===== src/rtl/uart_tx_serializer_if.sv =====
// Transmit FIFO pop handshake between the TX FIFO and the serializer.
//   fifo_empty : FIFO holds no data
//   fifo_data  : head byte (first-word fall-through, valid when fifo_empty=0)
//   fifo_pop   : one-cycle strobe; the head byte is consumed in that cycle
// master = consumer that issues the pop (serializer), slave = FIFO side.
interface uart_tx_serializer_if;
  logic       fifo_empty;
  logic [7:0] fifo_data;
  logic       fifo_pop;

  modport master (
    input  fifo_empty,
    input  fifo_data,
    output fifo_pop
  );

  modport slave (
    output fifo_empty,
    output fifo_data,
    input  fifo_pop
  );
endinterface


===== src/rtl/uart_tx_serializer.sv =====
// UART transmit serializer. Drains bytes from the TX FIFO and frames each one as
// start bit, 8 data bits LSB-first, optional parity bit and one stop bit.
// Bit period P = (baud_latched + 1) * OVERSAMPLE clocks.
//   clk    : system clock, rising-edge
//   reset  : synchronous active-high reset, highest priority
//   en     : peripheral enable; low forces idle and aborts any frame
//   baud   : baud divisor, latched at each frame start
//   fifo   : pop handshake to the TX FIFO (master side)
//   tx     : serial line, idle high (registered)
//   busy   : frame in progress (registered)
//   txdone : one-cycle pulse after a stop bit completes (registered)
// PARITY: 0 = none, 1 = even, 2 = odd.
module uart_tx_serializer #(
  parameter int unsigned OVERSAMPLE = 16,
  parameter int unsigned PARITY     = 0
) (
  input  logic                        clk,
  input  logic                        reset,
  input  logic                        en,
  input  logic [7:0]                  baud,
  uart_tx_serializer_if.master        fifo,
  output logic                        tx,
  output logic                        busy,
  output logic                        txdone
);

  localparam int unsigned    SubW      = (OVERSAMPLE > 1) ? $clog2(OVERSAMPLE) : 1;
  localparam logic [SubW-1:0] SubLast  = SubW'(OVERSAMPLE - 1);
  localparam logic           HasParity = (PARITY != 0);
  localparam logic           ParOdd    = (PARITY == 2);

  typedef enum logic [2:0] {
    StIdle,
    StStart,
    StData,
    StParity,
    StStop
  } state_e;

  state_e          state_q, state_d;
  logic [7:0]      shift_q, shift_d;
  logic [7:0]      baud_q, baud_d;
  logic [7:0]      presc_q, presc_d;
  logic [SubW-1:0] sub_q, sub_d;
  logic [2:0]      idx_q, idx_d;
  logic            tx_q, tx_d;
  logic            busy_q, busy_d;
  logic            txdone_q, txdone_d;
  logic            bit_end;
  logic            pop;

  // Last clock of the current bit: prescaler at its wrap value on the last subtick.
  assign bit_end = (presc_q == baud_q) && (sub_q == SubLast);

  // Pop from idle, or on the last stop clock so frames run back-to-back.
  // Reset gates the strobe so nothing is consumed while reset is held.
  assign pop = en && !reset && !fifo.fifo_empty &&
               ((state_q == StIdle) || ((state_q == StStop) && bit_end));

  // State and datapath registers.
  always_ff @(posedge clk) begin
    if (reset) begin
      state_q  <= StIdle;
      shift_q  <= '0;
      baud_q   <= '0;
      presc_q  <= '0;
      sub_q    <= '0;
      idx_q    <= '0;
      tx_q     <= 1'b1;
      busy_q   <= 1'b0;
      txdone_q <= 1'b0;
    end else begin
      state_q  <= state_d;
      shift_q  <= shift_d;
      baud_q   <= baud_d;
      presc_q  <= presc_d;
      sub_q    <= sub_d;
      idx_q    <= idx_d;
      tx_q     <= tx_d;
      busy_q   <= busy_d;
      txdone_q <= txdone_d;
    end
  end

  // Next-state logic.
  always_comb begin
    state_d = state_q;
    shift_d = shift_q;
    baud_d  = baud_q;
    presc_d = presc_q;
    sub_d   = sub_q;
    idx_d   = idx_q;

    // Bit timer: prescaler 0..baud_q, subcounter steps on each prescaler wrap.
    if (state_q != StIdle) begin
      if (bit_end) begin
        presc_d = '0;
        sub_d   = '0;
      end else if (presc_q == baud_q) begin
        presc_d = '0;
        sub_d   = sub_q + 1'b1;
      end else begin
        presc_d = presc_q + 8'd1;
      end
    end

    unique case (state_q)
      StIdle: begin
        if (pop) begin
          state_d = StStart;
          shift_d = fifo.fifo_data;
          baud_d  = baud;
          presc_d = '0;
          sub_d   = '0;
          idx_d   = '0;
        end
      end
      StStart: begin
        if (bit_end) begin
          state_d = StData;
          idx_d   = '0;
        end
      end
      StData: begin
        if (bit_end) begin
          if (idx_q == 3'd7) begin
            state_d = HasParity ? StParity : StStop;
          end else begin
            idx_d = idx_q + 3'd1;
          end
        end
      end
      StParity: begin
        if (bit_end) begin
          state_d = StStop;
        end
      end
      StStop: begin
        if (bit_end) begin
          if (pop) begin
            state_d = StStart;
            shift_d = fifo.fifo_data;
            baud_d  = baud;
            presc_d = '0;
            sub_d   = '0;
            idx_d   = '0;
          end else begin
            state_d = StIdle;
          end
        end
      end
      default: state_d = StIdle;
    endcase

    // Disable aborts the frame and clears the counters.
    if (!en) begin
      state_d = StIdle;
      presc_d = '0;
      sub_d   = '0;
      idx_d   = '0;
    end
  end

  // Outputs are decoded from the next state so they register in step with it.
  always_comb begin
    tx_d = 1'b1;
    unique case (state_d)
      StIdle:   tx_d = 1'b1;
      StStart:  tx_d = 1'b0;
      StData:   tx_d = shift_d[idx_d];
      StParity: tx_d = (^shift_d) ^ ParOdd;
      StStop:   tx_d = 1'b1;
      default:  tx_d = 1'b1;
    endcase
    busy_d   = (state_d != StIdle);
    txdone_d = en && (state_q == StStop) && bit_end;
  end

  assign fifo.fifo_pop = pop;
  assign tx            = tx_q;
  assign busy          = busy_q;
  assign txdone        = txdone_q;

endmodule

===== src/flat_wrapper.sv =====
// flat-port wrapper written by rule: the top's interface ports become plain ports
module uart_tx_serializer_flat 
#(
  parameter int unsigned OVERSAMPLE = 16,
  parameter int unsigned PARITY     = 0
)
  (clk, reset, en, baud, tx, busy, txdone, fifo_fifo_empty, fifo_fifo_data, fifo_fifo_pop);
  uart_tx_serializer_if fifo_i ();
  input  logic clk;
  input  logic reset;
  input  logic en;
  input  logic [7:0] baud;
  output logic tx;
  output logic busy;
  output logic txdone;
  input wire logic [$bits(fifo_i.fifo_empty)-1:0] fifo_fifo_empty;
  input wire logic [$bits(fifo_i.fifo_data)-1:0] fifo_fifo_data;
  output wire logic [$bits(fifo_i.fifo_pop)-1:0] fifo_fifo_pop;
  assign fifo_i.fifo_empty = fifo_fifo_empty;
  assign fifo_i.fifo_data = fifo_fifo_data;
  assign fifo_fifo_pop = fifo_i.fifo_pop;
  uart_tx_serializer #(.OVERSAMPLE(OVERSAMPLE), .PARITY(PARITY)) u_core (.clk(clk), .reset(reset), .en(en), .baud(baud), .fifo(fifo_i), .tx(tx), .busy(busy), .txdone(txdone));
endmodule

===== config.mk =====
export PLATFORM = asap7
export DESIGN_NAME = uart_tx_serializer_flat
export DESIGN_NICKNAME = d
export VERILOG_FILES = /design/src/rtl/uart_tx_serializer_if.sv /design/src/rtl/uart_tx_serializer.sv /design/src/flat_wrapper.sv
export SDC_FILE = /design/constraint.sdc
export NUM_CORES = 1
export LEC_CHECK = 0
export ABC_CLOCK_PERIOD_IN_PS = 536
export BUFFER_PORTS_ARGS = -buffer_cell BUFx2_ASAP7_75t_R
export CAP_MARGIN = 20
export CORE_ASPECT_RATIO = 0.9
export CORE_UTILIZATION = 55
export CORNER = TC
export CTS_CLUSTER_DIAMETER = 20
export DETAILED_ROUTE_END_ITERATION = 8
export PLACE_DENSITY_LB_ADDON = 0.05
export RECOVER_POWER = 100
export SYNTH_ARGS = -nofsm -noshare
export SYNTH_HDL_FRONTEND = slang
export SYNTH_SLANG_ARGS = --single-unit

===== constraint.sdc =====
# times in ps, capacitances in fF
create_clock -name clk -period 536 [get_ports clk]
set_clock_uncertainty 15 [all_clocks]
set_input_delay 80.4 -clock clk [delete_from_list [all_inputs] [get_ports clk]]
set_output_delay 80.4 -clock clk [all_outputs]
set_load 0.5 [all_outputs]

===== asap7_excerpts/config.mk =====
# Some lines of asap7/config.mk
# The design's config.mk overrides what is set with ?=.
export DONT_USE_CELLS          = *x1p*_ASAP7* *xp*_ASAP7*
export DONT_USE_CELLS          += SDF* ICG*
export PLACE_DENSITY ?= 0.60
export MIN_ROUTING_LAYER       ?= M2
export MIN_CLK_ROUTING_LAYER   ?= M4
export MAX_ROUTING_LAYER       ?= M7

===== asap7_excerpts/tech.lef =====
# Some lines of asap7/lef/asap7_tech_1x_201209.lef
LAYER M1
  TYPE ROUTING ;
  DIRECTION VERTICAL ;
  PITCH 0.036 ;
  WIDTH 0.018 ;
END M1
LAYER M2
  TYPE ROUTING ;
  DIRECTION HORIZONTAL ;
  WIDTH 0.018 ;
  PITCH 0.045 0.036 ;
END M2
LAYER M3
  TYPE ROUTING ;
  DIRECTION VERTICAL ;
  PITCH 0.036 ;
  WIDTH 0.018 ;
END M3
LAYER M4
  TYPE ROUTING ;
  DIRECTION HORIZONTAL ;
  PITCH 0.048 ;
  WIDTH 0.024 ;
END M4
LAYER M5
  TYPE ROUTING ;
  DIRECTION VERTICAL ;
  PITCH 0.048 ;
  WIDTH 0.024 ;
END M5
LAYER M6
  TYPE ROUTING ;
  DIRECTION HORIZONTAL ;
  PITCH 0.064 ;
  WIDTH 0.032 ;
END M6
LAYER M7
  TYPE ROUTING ;
  DIRECTION VERTICAL ;
  PITCH 0.064 ;
  WIDTH 0.032 ;
  TYPE ROUTING ;
  DIRECTION VERTICAL ;
END M7
# Some lines of asap7/lef/asap7sc7p5t_28_R_1x_220121a.lef
SITE asap7sc7p5t
  CLASS CORE ;
  SIZE 0.054 BY 0.270 ;
END asap7sc7p5t

===== asap7_excerpts/setRC.tcl =====
# Some lines of asap7/setRC.tcl
# Resistance in kohm and capacitance in fF, per um of wire. Final timing uses extracted values instead.
set_layer_rc -layer M2 -resistance 4.62311E-02 -capacitance 1.84542E-01
set_layer_rc -layer M3 -resistance 3.63251E-02 -capacitance 1.53955E-01
set_layer_rc -layer M4 -resistance 2.03083E-02 -capacitance 1.89434E-01
set_layer_rc -layer M5 -resistance 1.93005E-02 -capacitance 1.71593E-01
set_layer_rc -layer M6 -resistance 1.18619E-02 -capacitance 1.76146E-01
set_layer_rc -layer M7 -resistance 1.25311E-02 -capacitance 1.47030E-01
set_wire_rc -signal -resistance 3.23151E-02 -capacitance 1.73323E-01
set_wire_rc -clock -resistance 5.13971E-02 -capacitance 1.44549E-01

===== asap7_excerpts/cells.lib =====
/* Parts of the Liberty data used for synthesis and timing (excerpt, values as in the source).
   Cells: for some kinds of gate, the type with the most total area after synthesis. Some cells of
   the worst setup path after layout are included. Delay tables are given for some arcs of that
   path, cut to the rows and columns near its slews and loads. Further tables are examples, with
   their first few index points only. All files have the units and conditions of the first.
   Everything else is left out. */
/* asap7/lib/NLDM/asap7sc7p5t_INVBUF_RVT_TT_nldm_220122.lib.gz */
library (asap7sc7p5t_INVBUF_RVT_TT_nldm_211120) {
  delay_model : table_lookup;
  capacitive_load_unit (1,ff);
  leakage_power_unit : "1pW";
  time_unit : "1ps";
  voltage_unit : "1V";
  nom_temperature : 25;
  nom_voltage : 0.7;
  operating_conditions (PVT_0P7V_25C) {
    process : 1;
    temperature : 25;
    voltage : 0.7;
  }
  lu_table_template (delay_template_7x7_x1) {
    variable_1 : input_net_transition;
    variable_2 : total_output_net_capacitance;
  }
  cell (INVx1_ASAP7_75t_R) {
    area : 0.04374;
    pin (Y) {
      direction : output;
      function : "!A";
      timing () {
        related_pin : "A";
        timing_sense : negative_unate;
        timing_type : combinational;
        cell_rise (delay_template_7x7_x1) {
          index_1 ("40, 80, 160");
          index_2 ("2.88, 5.76, 11.52");
          values ( \
            "28.2361, 39.9619, 62.513", \
            "38.7407, 54.3196, 77.9532", \
            "53.061, 74.7708, 106.1" \
          );
        }
      }
    }
    pin (A) {
      direction : input;
      capacitance : 0.619928;
    }
  }
}
/* asap7/lib/NLDM/asap7sc7p5t_OA_RVT_TT_nldm_211120.lib.gz */
library (asap7sc7p5t_OA_RVT_TT_nldm_211120) {
  lu_table_template (delay_template_7x7_x1) {
    variable_1 : input_net_transition;
    variable_2 : total_output_net_capacitance;
  }
  cell (OA31x2_ASAP7_75t_R) {
    area : 0.2187;
    pin (Y) {
      direction : output;
      function : "(A1 * B1) + (A2 * B1) + (A3 * B1)";
      timing () {
        related_pin : "A1";
        timing_sense : positive_unate;
        timing_type : combinational;
        cell_fall (delay_template_7x7_x1) {
          index_1 ("40, 80");
          index_2 ("2.88, 5.76, 11.52");
          values ( \
            "34.6143, 40.5033, 50.7221", \
            "39.5231, 45.6034, 55.977" \
          );
        }
      }
    }
    pin (A1) {
      direction : input;
      capacitance : 0.881756;
    }
    pin (A2) {
      direction : input;
      capacitance : 0.886317;
    }
    pin (A3) {
      direction : input;
      capacitance : 1.06364;
    }
    pin (B1) {
      direction : input;
      capacitance : 0.5018;
    }
  }
}
/* asap7/lib/NLDM/asap7sc7p5t_SEQ_RVT_TT_nldm_220123.lib */
library (asap7sc7p5t_SEQ_RVT_TT_nldm_220123) {
  lu_table_template (delay_template_7x7) {
    variable_1 : input_net_transition;
    variable_2 : total_output_net_capacitance;
  }
  power_lut_template (passive_power_template_7x1) {
    variable_1 : input_transition_time;
  }
  cell (DFFHQNx1_ASAP7_75t_R) {
    area : 0.2916;
    leakage_power () {
      value : 229.737;
    }
    pin (QN) {
      direction : output;
      function : "IQN";
      timing () {
        related_pin : "CLK";
        timing_sense : non_unate;
        timing_type : rising_edge;
        cell_rise (delay_template_7x7) {
          index_1 ("20, 40");
          index_2 ("2.88, 5.76");
          values ( \
            "64.6866, 77.9935", \
            "70.0953, 83.3979" \
          );
        }
      }
    }
    pin (CLK) {
      direction : input;
      capacitance : 0.474736;
      internal_power () {
        when : "(!D * !QN)";
        fall_power (passive_power_template_7x1) {
          index_1 ("5, 10, 20");
          values ( \
            "0.573837, 0.570405, 0.564506" \
          );
        }
      }
    }
    pin (D) {
      direction : input;
      capacitance : 0.558822;
    }
    ff (IQN,IQNN) {
      clocked_on : "CLK";
      next_state : "!D";
    }
  }
}
/* asap7/lib/NLDM/asap7sc7p5t_SIMPLE_RVT_TT_nldm_211120.lib.gz */
library (asap7sc7p5t_SIMPLE_RVT_TT_nldm_211120) {
  lu_table_template (delay_template_7x7_x1) {
    variable_1 : input_net_transition;
    variable_2 : total_output_net_capacitance;
  }
  cell (NAND2x1_ASAP7_75t_R) {
    area : 0.08748;
    leakage_power () {
      value : 91.2355;
    }
    pin (Y) {
      direction : output;
      function : "(!A) + (!B)";
    }
    pin (A) {
      direction : input;
      capacitance : 0.990183;
    }
    pin (B) {
      direction : input;
      capacitance : 0.990331;
    }
  }
  cell (OR2x2_ASAP7_75t_R) {
    area : 0.08748;
    pin (Y) {
      direction : output;
      function : "(A) + (B)";
      timing () {
        related_pin : "B";
        timing_sense : positive_unate;
        timing_type : combinational;
        cell_fall (delay_template_7x7_x1) {
          index_1 ("20, 40, 80");
          index_2 ("11.52, 23.04");
          values ( \
            "46.491, 65.5452", \
            "52.54, 71.5134", \
            "61.4608, 80.6826" \
          );
        }
      }
    }
    pin (A) {
      direction : input;
      capacitance : 0.506717;
    }
    pin (B) {
      direction : input;
      capacitance : 0.520764;
    }
  }
  cell (XNOR2x2_ASAP7_75t_R) {
    area : 0.16038;
    leakage_power () {
      value : 236.537;
    }
    pin (Y) {
      direction : output;
      function : "(A * B) + (!A * !B)";
    }
    pin (A) {
      direction : input;
      capacitance : 0.972655;
    }
    pin (B) {
      direction : input;
      capacitance : 0.940348;
    }
  }
}

=== Word level (Yosys, flattened, before mapping) ===
Cells that the tools add are included.

* Flip-flop bits (word level): 37
* Output and inout port bits: 4
* Word-level logic and storage cells: 79

* Add/subtract/negate cells: 3
* $lt $le $gt $ge: 1
* Eq/ne operators: 11
* Multiplexer cells: 37
* Bitwise logic cells: 1
* Reduce and logical (&&, ||, !) cells: 17

{| class="wikitable"
|+ Operator list
! kind !! number
|-
| 8-bit two-way mux || 9
|-
| 8-bit case mux with 2 select lines || 3
|-
| 3-bit two-way mux || 13
|-
| 4-bit two-way mux || 5
|-
| 3-bit case mux with 5 select lines || 1
|-
| 3-bit by 2-bit equality test with 1-bit output (second input constant) || 4
|-
| 3-bit case mux with 4 select lines || 1
|-
| 8-bit by 1-bit adder with 8-bit output (second input constant) || 1
|-
| 8-bit equality test || 1
|-
| 4-bit case mux with 2 select lines || 1
|-
| 8-bit XOR reduction || 1
|-
| 1-bit logical AND || 7
|-
| 3-bit by 1-bit equality test with 1-bit output (second input constant) || 2
|-
| 3-bit equality test (second input constant) || 2
|-
| 3-bit nonzero test || 2
|-
| 4-bit by 1-bit adder with 4-bit output (second input constant) || 1
|-
| 4-bit equality test (second input constant) || 1
|-
| 3-bit by 4-bit < comparator with 1-bit output (second input constant) || 1
|-
| 3-bit by 1-bit adder with 3-bit output (second input constant) || 1
|-
| 1-bit binary-select mux with 3-bit select || 1
|-
| 3-bit zero test || 1
|-
| 1-bit case mux with 3 select lines || 1
|-
| 1-bit zero test || 2
|-
| 1-bit two-way mux || 2
|-
| other kinds (6) || 6
|}

=== Logic depth before layout (Yosys ltp) ===
* Depth after elaboration: 12
* Gate-level depth with buffers: 10
* Gate-level depth less buffers: 9

=== Worst setup path after synthesis ===
No wires, ideal clock.

* Kind: register to register
* Start point: register u_core.presc_q[0]
* End point: register u_core.tx_q (netlist: u_core.tx)
* Setup time: 19.7 ps
* Arrival time: 369.6 ps
* Slack: 131.7 ps
* Cell stages (with the launch flop): 10
* Buffers on the path: 1
* Clock period less this slack: 404.3 ps
* Cell sequence: DFFHQNx1 XOR2x2 OR4x2 OR5x1 AO32x1 BUFx6f NAND3x1 OA211x2 AO222x2 OA31x2

* Longest elaborated chain between the ends: 12
* Elaborated cells between the ends (all ways): 29
* Those cells by class: 4 x eq/ne; 20 x mux; 5 x reduce/logical

{| class="wikitable"
|+ Ends and longest elaborated chain
! item !! line !! source
|-
| start, declared || uart_tx_serializer.sv:43 || <nowiki>logic [7:0] presc_q, presc_d;</nowiki>
|-
| start signal, assigned || uart_tx_serializer.sv:76 || <nowiki>presc_q <= presc_d;</nowiki>
|-
| 8-bit equality test (*) || uart_tx_serializer.sv:53 || <nowiki>assign bit_end = (presc_q == baud_q) && (sub_q == SubLast);</nowiki>
|-
| 1-bit logical AND (*) || uart_tx_serializer.sv:53 ||
|-
| 1-bit logical AND || uart_tx_serializer.sv:58 || <nowiki>((state_q == StIdle) || ((state_q == StStop) && bit_end));</nowiki>
|-
| 1-bit logical OR || uart_tx_serializer.sv:58 ||
|-
| 1-bit logical AND || uart_tx_serializer.sv:57 || <nowiki>assign pop = en && !reset && !fifo.fifo_empty &&</nowiki>
|-
| 3-bit two-way mux || uart_tx_serializer.sv:109, uart_tx_serializer.sv:140 ||
|-
| 3-bit two-way mux || uart_tx_serializer.sv:139 || <nowiki>if (bit_end) begin</nowiki>
|-
| 3-bit case mux with 4 select lines || uart_tx_serializer.sv:107 || <nowiki>unique case (state_q)</nowiki>
|-
| 3-bit two-way mux || uart_tx_serializer.sv:156 || <nowiki>if (!en) begin</nowiki>
|-
| 1-bit binary-select mux with 3-bit select || uart_tx_serializer.sv:170 || <nowiki>StData: tx_d = shift_d[idx_d];</nowiki>
|-
| 1-bit two-way mux (not written as such) || uart_tx_serializer.sv:170 ||
|-
| 1-bit case mux with 3 select lines (*) || uart_tx_serializer.sv:167 || <nowiki>unique case (state_d)</nowiki>
|-
| end signal, assigned || uart_tx_serializer.sv:79 || <nowiki>tx_q <= tx_d;</nowiki>
|-
| end, declared || uart_tx_serializer.sv:46 || <nowiki>logic tx_q, tx_d;</nowiki>
|}

Every way passes the cells marked *; elsewhere a longest branch is shown, timed or not. The select of a mux whose other input is x is not followed.
A chain may end at the register's enable or synchronous reset.

=== Worst setup path in the final report ===
* Start point: register u_core.presc_q[3]
* End point: output port fifo_fifo_pop

* Longest elaborated chain between the ends: 5

{| class="wikitable"
|+ Ends and longest elaborated chain
! item !! line !! source
|-
| 8-bit equality test || uart_tx_serializer.sv:53 ||
|-
| 1-bit logical AND || uart_tx_serializer.sv:53 ||
|-
| 1-bit logical AND || uart_tx_serializer.sv:58 ||
|-
| 1-bit logical OR || uart_tx_serializer.sv:58 ||
|-
| 1-bit logical AND || uart_tx_serializer.sv:57 ||
|-
| end, declared || flat_wrapper.sv:18 || <nowiki>output wire logic [$bits(fifo_i.fifo_pop)-1:0] fifo_fifo_pop;</nowiki>
|}

No other way between the ends.

=== Cells and area after synthesis, for the excerpt's cell types ===
{| class="wikitable"
|+ Cells by type
! library cell !! number !! total area (µm²)
|-
| DFFHQNx1 || 37 || 10.789
|-
| XNOR2x2 || 19 || 3.047
|-
| NAND2x1 || 25 || 2.187
|-
| INVx1 || 18 || 0.787
|-
| OA31x2 || 3 || 0.656
|-
| OR2x2 || 5 || 0.437
|-
| other types (27) || 137 || 14.901
|-
| total || 244 || 32.805
|}

=== Worst setup path after layout, arc by arc ===
With extracted wires. A load is pins plus wire; the timer also models wire resistance, so a delay can differ from the table's value at that load.

* Kind: register to output
* Clock arrival at the launching flip-flop: 54.1 ps

{| class="wikitable"
|+ Arcs
! library cell !! arc !! transitions !! wire delay to the input (ps) !! input slew (ps) !! fanout !! load (fF) !! cell delay (ps)
|-
| DFFHQNx1 || CLK -> QN || rise -> rise || 0.0 || 38.4 || 5 || 4.82 || 78.3
|-
| XOR2x2 || B -> Y || rise -> fall || 0.9 || 55.6 || 1 || 0.72 || 33.5
|-
| OR4x1 || D -> Y || fall -> fall || 0.1 || 10.0 || 7 || 5.59 || 58.0
|-
| OA31x2 || A1 -> Y || fall -> fall || 1.4 || 49.0 || 11 || 9.21 || 46.5
|-
| OR2x2 || B -> Y || fall -> fall || 2.1 || 42.6 || 15 || 12.12 || 53.3
|-
| INVx1 || A -> Y || fall -> rise || 0.5 || 49.6 || 7 || 4.76 || 38.7
|-
| BUFx2 || A -> Y || rise -> rise || 0.9 || 53.1 || 1 || 0.71 || 28.3
|}

* Arrival time: 396.4 ps
* Data required time: 440.6 ps
* Slack: 44.2 ps

==> reports/results.tsv <==
stage	metric	value	unit
logic_synthesis	main combinational cell family by area after synthesis	simple AND/OR/NAND/NOR gates	
job	maxcap violations	0	
min_path	hold path depth	2	
logic_synthesis	syn_nets	264	
grt	M4 layer usage reported by global route	2.63	%
pwr	worst vdd rail ir drop	1.10	mV
die	# IOs	24	
worst_setup_path	slowest stage cell, crit path	DFFHQNx1	
die	die area	94.6	sq um
clocking	cts hold-fix bufs	0	
logic_synthesis	sequential-to-total area share from yosys stat	32.9	%
clocking	Clock Root Buffer	BUFx2	
routing	M4 WL	44	microns
worst_setup_path	Reg-to-Reg Start	u_core.presc_q[3]$_SDFF_PP0_	
routing	Routed Antenna Nets	0	
routing	vias per cell	6.89	
logic_synthesis	syn_area_per_cell	0.134	sq um
sta	Pins Over Slew Limit	0	
pwr	Comb pwr share	16.5	%
layout	Finished Core Util	63.9	%
clocking	total CTS buffers	5	
logic_synthesis	synthesized instance count	244	
layout	final instance count without filler cells	320	
sta	minimum clock period	492	ps
layout	commonest non-fill, non-tap cells in the layout	DFFHQNx1, BUFx2, NAND2x1	
worst_setup_path	kind of critical path	reg -> out	
routing	initial drt markers	44	
run_status	status	completed	
die	Die W	10.1	microns
routing	drt pass-1 iters	3	
pwr	leak pwr	0.0326	uW
clocking	CTS tree	built	
grt	M2 GRT Util	18.2	%
pwr	Internal Power	133	uW
layout	commonest non-fill, non-tap cell in the layout	DFFHQNx1	
clocking	Clock Latency Late Sink	54	ps
sta	Slew @ Worst Pin	77.6	ps
placement	number of port buffers	23	
routing	total wire length	549	microns
clocking	CTS H-tree depth	2	
pwr	clock share of power	34.7	%
worst_setup_path	CP Data Required Time	441	ps
layout	multi-input logic area	20.3	sq um
placement	Placed Instances	312	
worst_setup_path	crit-path max FO	15	
layout	area growth from synthesis to layout	10.8	%
worst_setup_path	FF-to-FF setup slack	91	ps
logic_synthesis	synth warn	1	
clocking	postcts setup bufs	0	
pwr	Net Sw Frac	24.5	%
die	Core Region	56.9	sq um
worst_setup_path	crit path DAT	396	ps
pwr	Psw	43.1	uW
placement	post-DP HPWL	429	microns
routing	DRC Markers	0	
sta	RSZ-0062 raised after global routing	false	
worst_setup_path	FF-to-FF End	u_core.tx$_SDFF_PP1_	
logic_synthesis	Synth Flop Type	DFFHQNx1	
die	Starting Density	57.7	%
worst_setup_path	crit-path cells	XOR2x2 > OR4x1 > OA31x2 > OR2x2 > INVx1 > BUFx2	
logic_synthesis	#FFs+latches synth	37	
clocking	Max Root-Sink Buffers	2	
grt	number of global-route vias before repair	2012	
sta	setup tns final	0	ps
placement	dpl cell area	35.4	sq um
logic_synthesis	Compound-Gate Fraction of Synth Area	19.4	%
logic_synthesis	Adder-Cell Fraction of Synth Area	0	%
clocking	clock sink total	37	
worst_setup_path	Max stage delay on crit path	78	ps
routing	wl on M2	238	microns
logic_synthesis	XOR/XNOR Fraction of Synth Area	15.6	%
layout	share of cells above drive strength 1	39.6	%
min_path	WHS Endpoint	u_core.shift_q[2]$_SDFF_PP0_	
worst_setup_path	Setup crit start	u_core.presc_q[3]$_SDFF_PP0_	
clocking	post-CTS sizing	0	
worst_setup_path	startpoint types	register	
layout	nets	287	
die	Die Ht	9.33	microns
grt	GR Util M3	13.6	%
grt	GRT Util Overall	7.45	%
logic_synthesis	Mapped Area	32.8	sq um
grt	global route overflow	0	
layout	fin area	36.3	sq um
pwr	Seq pwr share	48.8	%
min_path	worst hold start	reset	
layout	ANT cells	0	
routing	via count	2205	
min_path	Tightest Hold Check Type	in -> reg	
logic_synthesis	simple-gate share of the synthesized area	26.9	%
sta	Final period util	91.8	%
layout	Filler cells	315	
sta	slew margin rel.	75.8	%
clocking	Worst-path clk slew	38	ps
worst_setup_path	Setup crit end kind	output pin	
placement	RD Place Congestion	0.572	
die	num rows	26	
sta	Final Hold Fails	0	
sta	fmax	2.03	GHz
logic_synthesis	ys async rst share	0	%
routing	DR WL/cell	1.72	microns
grt	first-pass GRT wire length	908	microns
layout	FF+latch area	10.8	sq um
sta	Final setup viols	0	
grt	largest net degree at the start of global routing	17	
routing	routed wl M3	254	microns
logic_synthesis	post-synth cell types	33	
worst_setup_path	worst r2r path cells	9	
grt	GRT busiest layer	M2	
pwr	P per Cell Area	4840	nW/um^2
## metal layers
metal,vias up,share of wire (%)
M1,904,-
M2,1165,43
M3,117,46
M4,19,8.0
M5,0,2.0
M6,0,0
M7,-,0
## Yosys cell counts, types with 3 or more instances
library cell / n / area share, %
XNOR2x2: 19 / 9.3
AOI21x1: 4 / 1.4
AO21x1: 8 / 2.1
DFFHQNx1: 37 / 33
OR2x2: 5 / 1.3
OR4x1: 4 / 1.2
AND2x2: 8 / 2.1
OA31x2: 3 / 2.0
NAND2x1: 25 / 6.7
AOI211x1: 3 / 1.6
OAI21x1: 4 / 1.4
AND4x1: 10 / 3.1
AND3x1: 14 / 3.7
OA21x2: 5 / 1.6
OA211x2: 15 / 5.3
XOR2x2: 13 / 6.4
NOR2x1: 7 / 1.9
OR3x1: 17 / 4.5
BUFx2: 7 / 1.6
INVx1: 18 / 2.4
## worst max-delay path: cells and delay by family, from the launching register on
kind,cells,cell delay (ps)
AND/OR/NAND/NOR,2,111
flip-flops,1,78
buffers and inverters,2,67
AO/OA/AOI/OAI,1,47
XOR/XNOR,1,34
## flip-flops by register name (all words and copies together) (netlist names)
| register | count |
|---|---|
| u_core.baud_q | 8 |
| u_core.busy | 1 |
| u_core.idx_q | 3 |
| u_core.presc_q | 8 |
| u_core.shift_q | 8 |
| u_core.state_q | 3 |
| u_core.sub_q | 4 |
| u_core.tx | 1 |
| u_core.txdone | 1 |
## power by group through the flow
stage / Clock (uW) / Combinational [uW] / Sequential, uW
detailed placement: 0 / 29.3 / 89.5
global placement: 0 / 29.2 / 89.5
CTS: 61.3 / 29.4 / 85.8
finish: 61.0 / 29.1 / 85.8
floorplan: 0 / 24.4 / 89.2
global route: 63.9 / 30.3 / 85.9
## worst max path at each step
stage                           end  cells past startpoint
2_1_floorplan  u_core.tx$_SDFF_PP1_                      9
3_3_place_gp   u_core.tx$_SDFF_PP1_                      9
3_5_place_dp   u_core.tx$_SDFF_PP1_                      9
4_1_cts               fifo_fifo_pop                      6
5_1_grt               fifo_fifo_pop                      6
6_report              fifo_fifo_pop                      6
## final cells by class
class                           instances  share of cell area, %
Inverter                               19                   2.29
Clock buffer                            7                   2.53
Timing Repair Buffer                   26                   5.29
Tap cell                               52                   4.17
Multi-Input combinational cell        178                   55.8
Clock inverter                          1                  0.201
Sequential cell                        37                   29.7
## cell families (layout without fill, tap and decap cells)
logic type | Yosys count | in the layout
AND/OR/NAND/NOR | 96 | 96
flip-flops | 37 | 37
XOR/XNOR | 32 | 32
AO/OA/AOI/OAI | 50 | 50
buffers and inverters | 29 | 53
## metrics by stage
step | power, uW | worst slack (ps) | hold WS [ps]
finish | 176 | 44.2 | 28.3
global route | 180 | 27.7 | 24.5
detailed placement | 119 | 93.7 | 55.6
global placement | 119 | 100 | 54.6
floorplan | 114 | 132 | 52.2
CTS | 176 | 62.2 | 26.8
No activity file was read; power rests on OpenSTA's default activity.
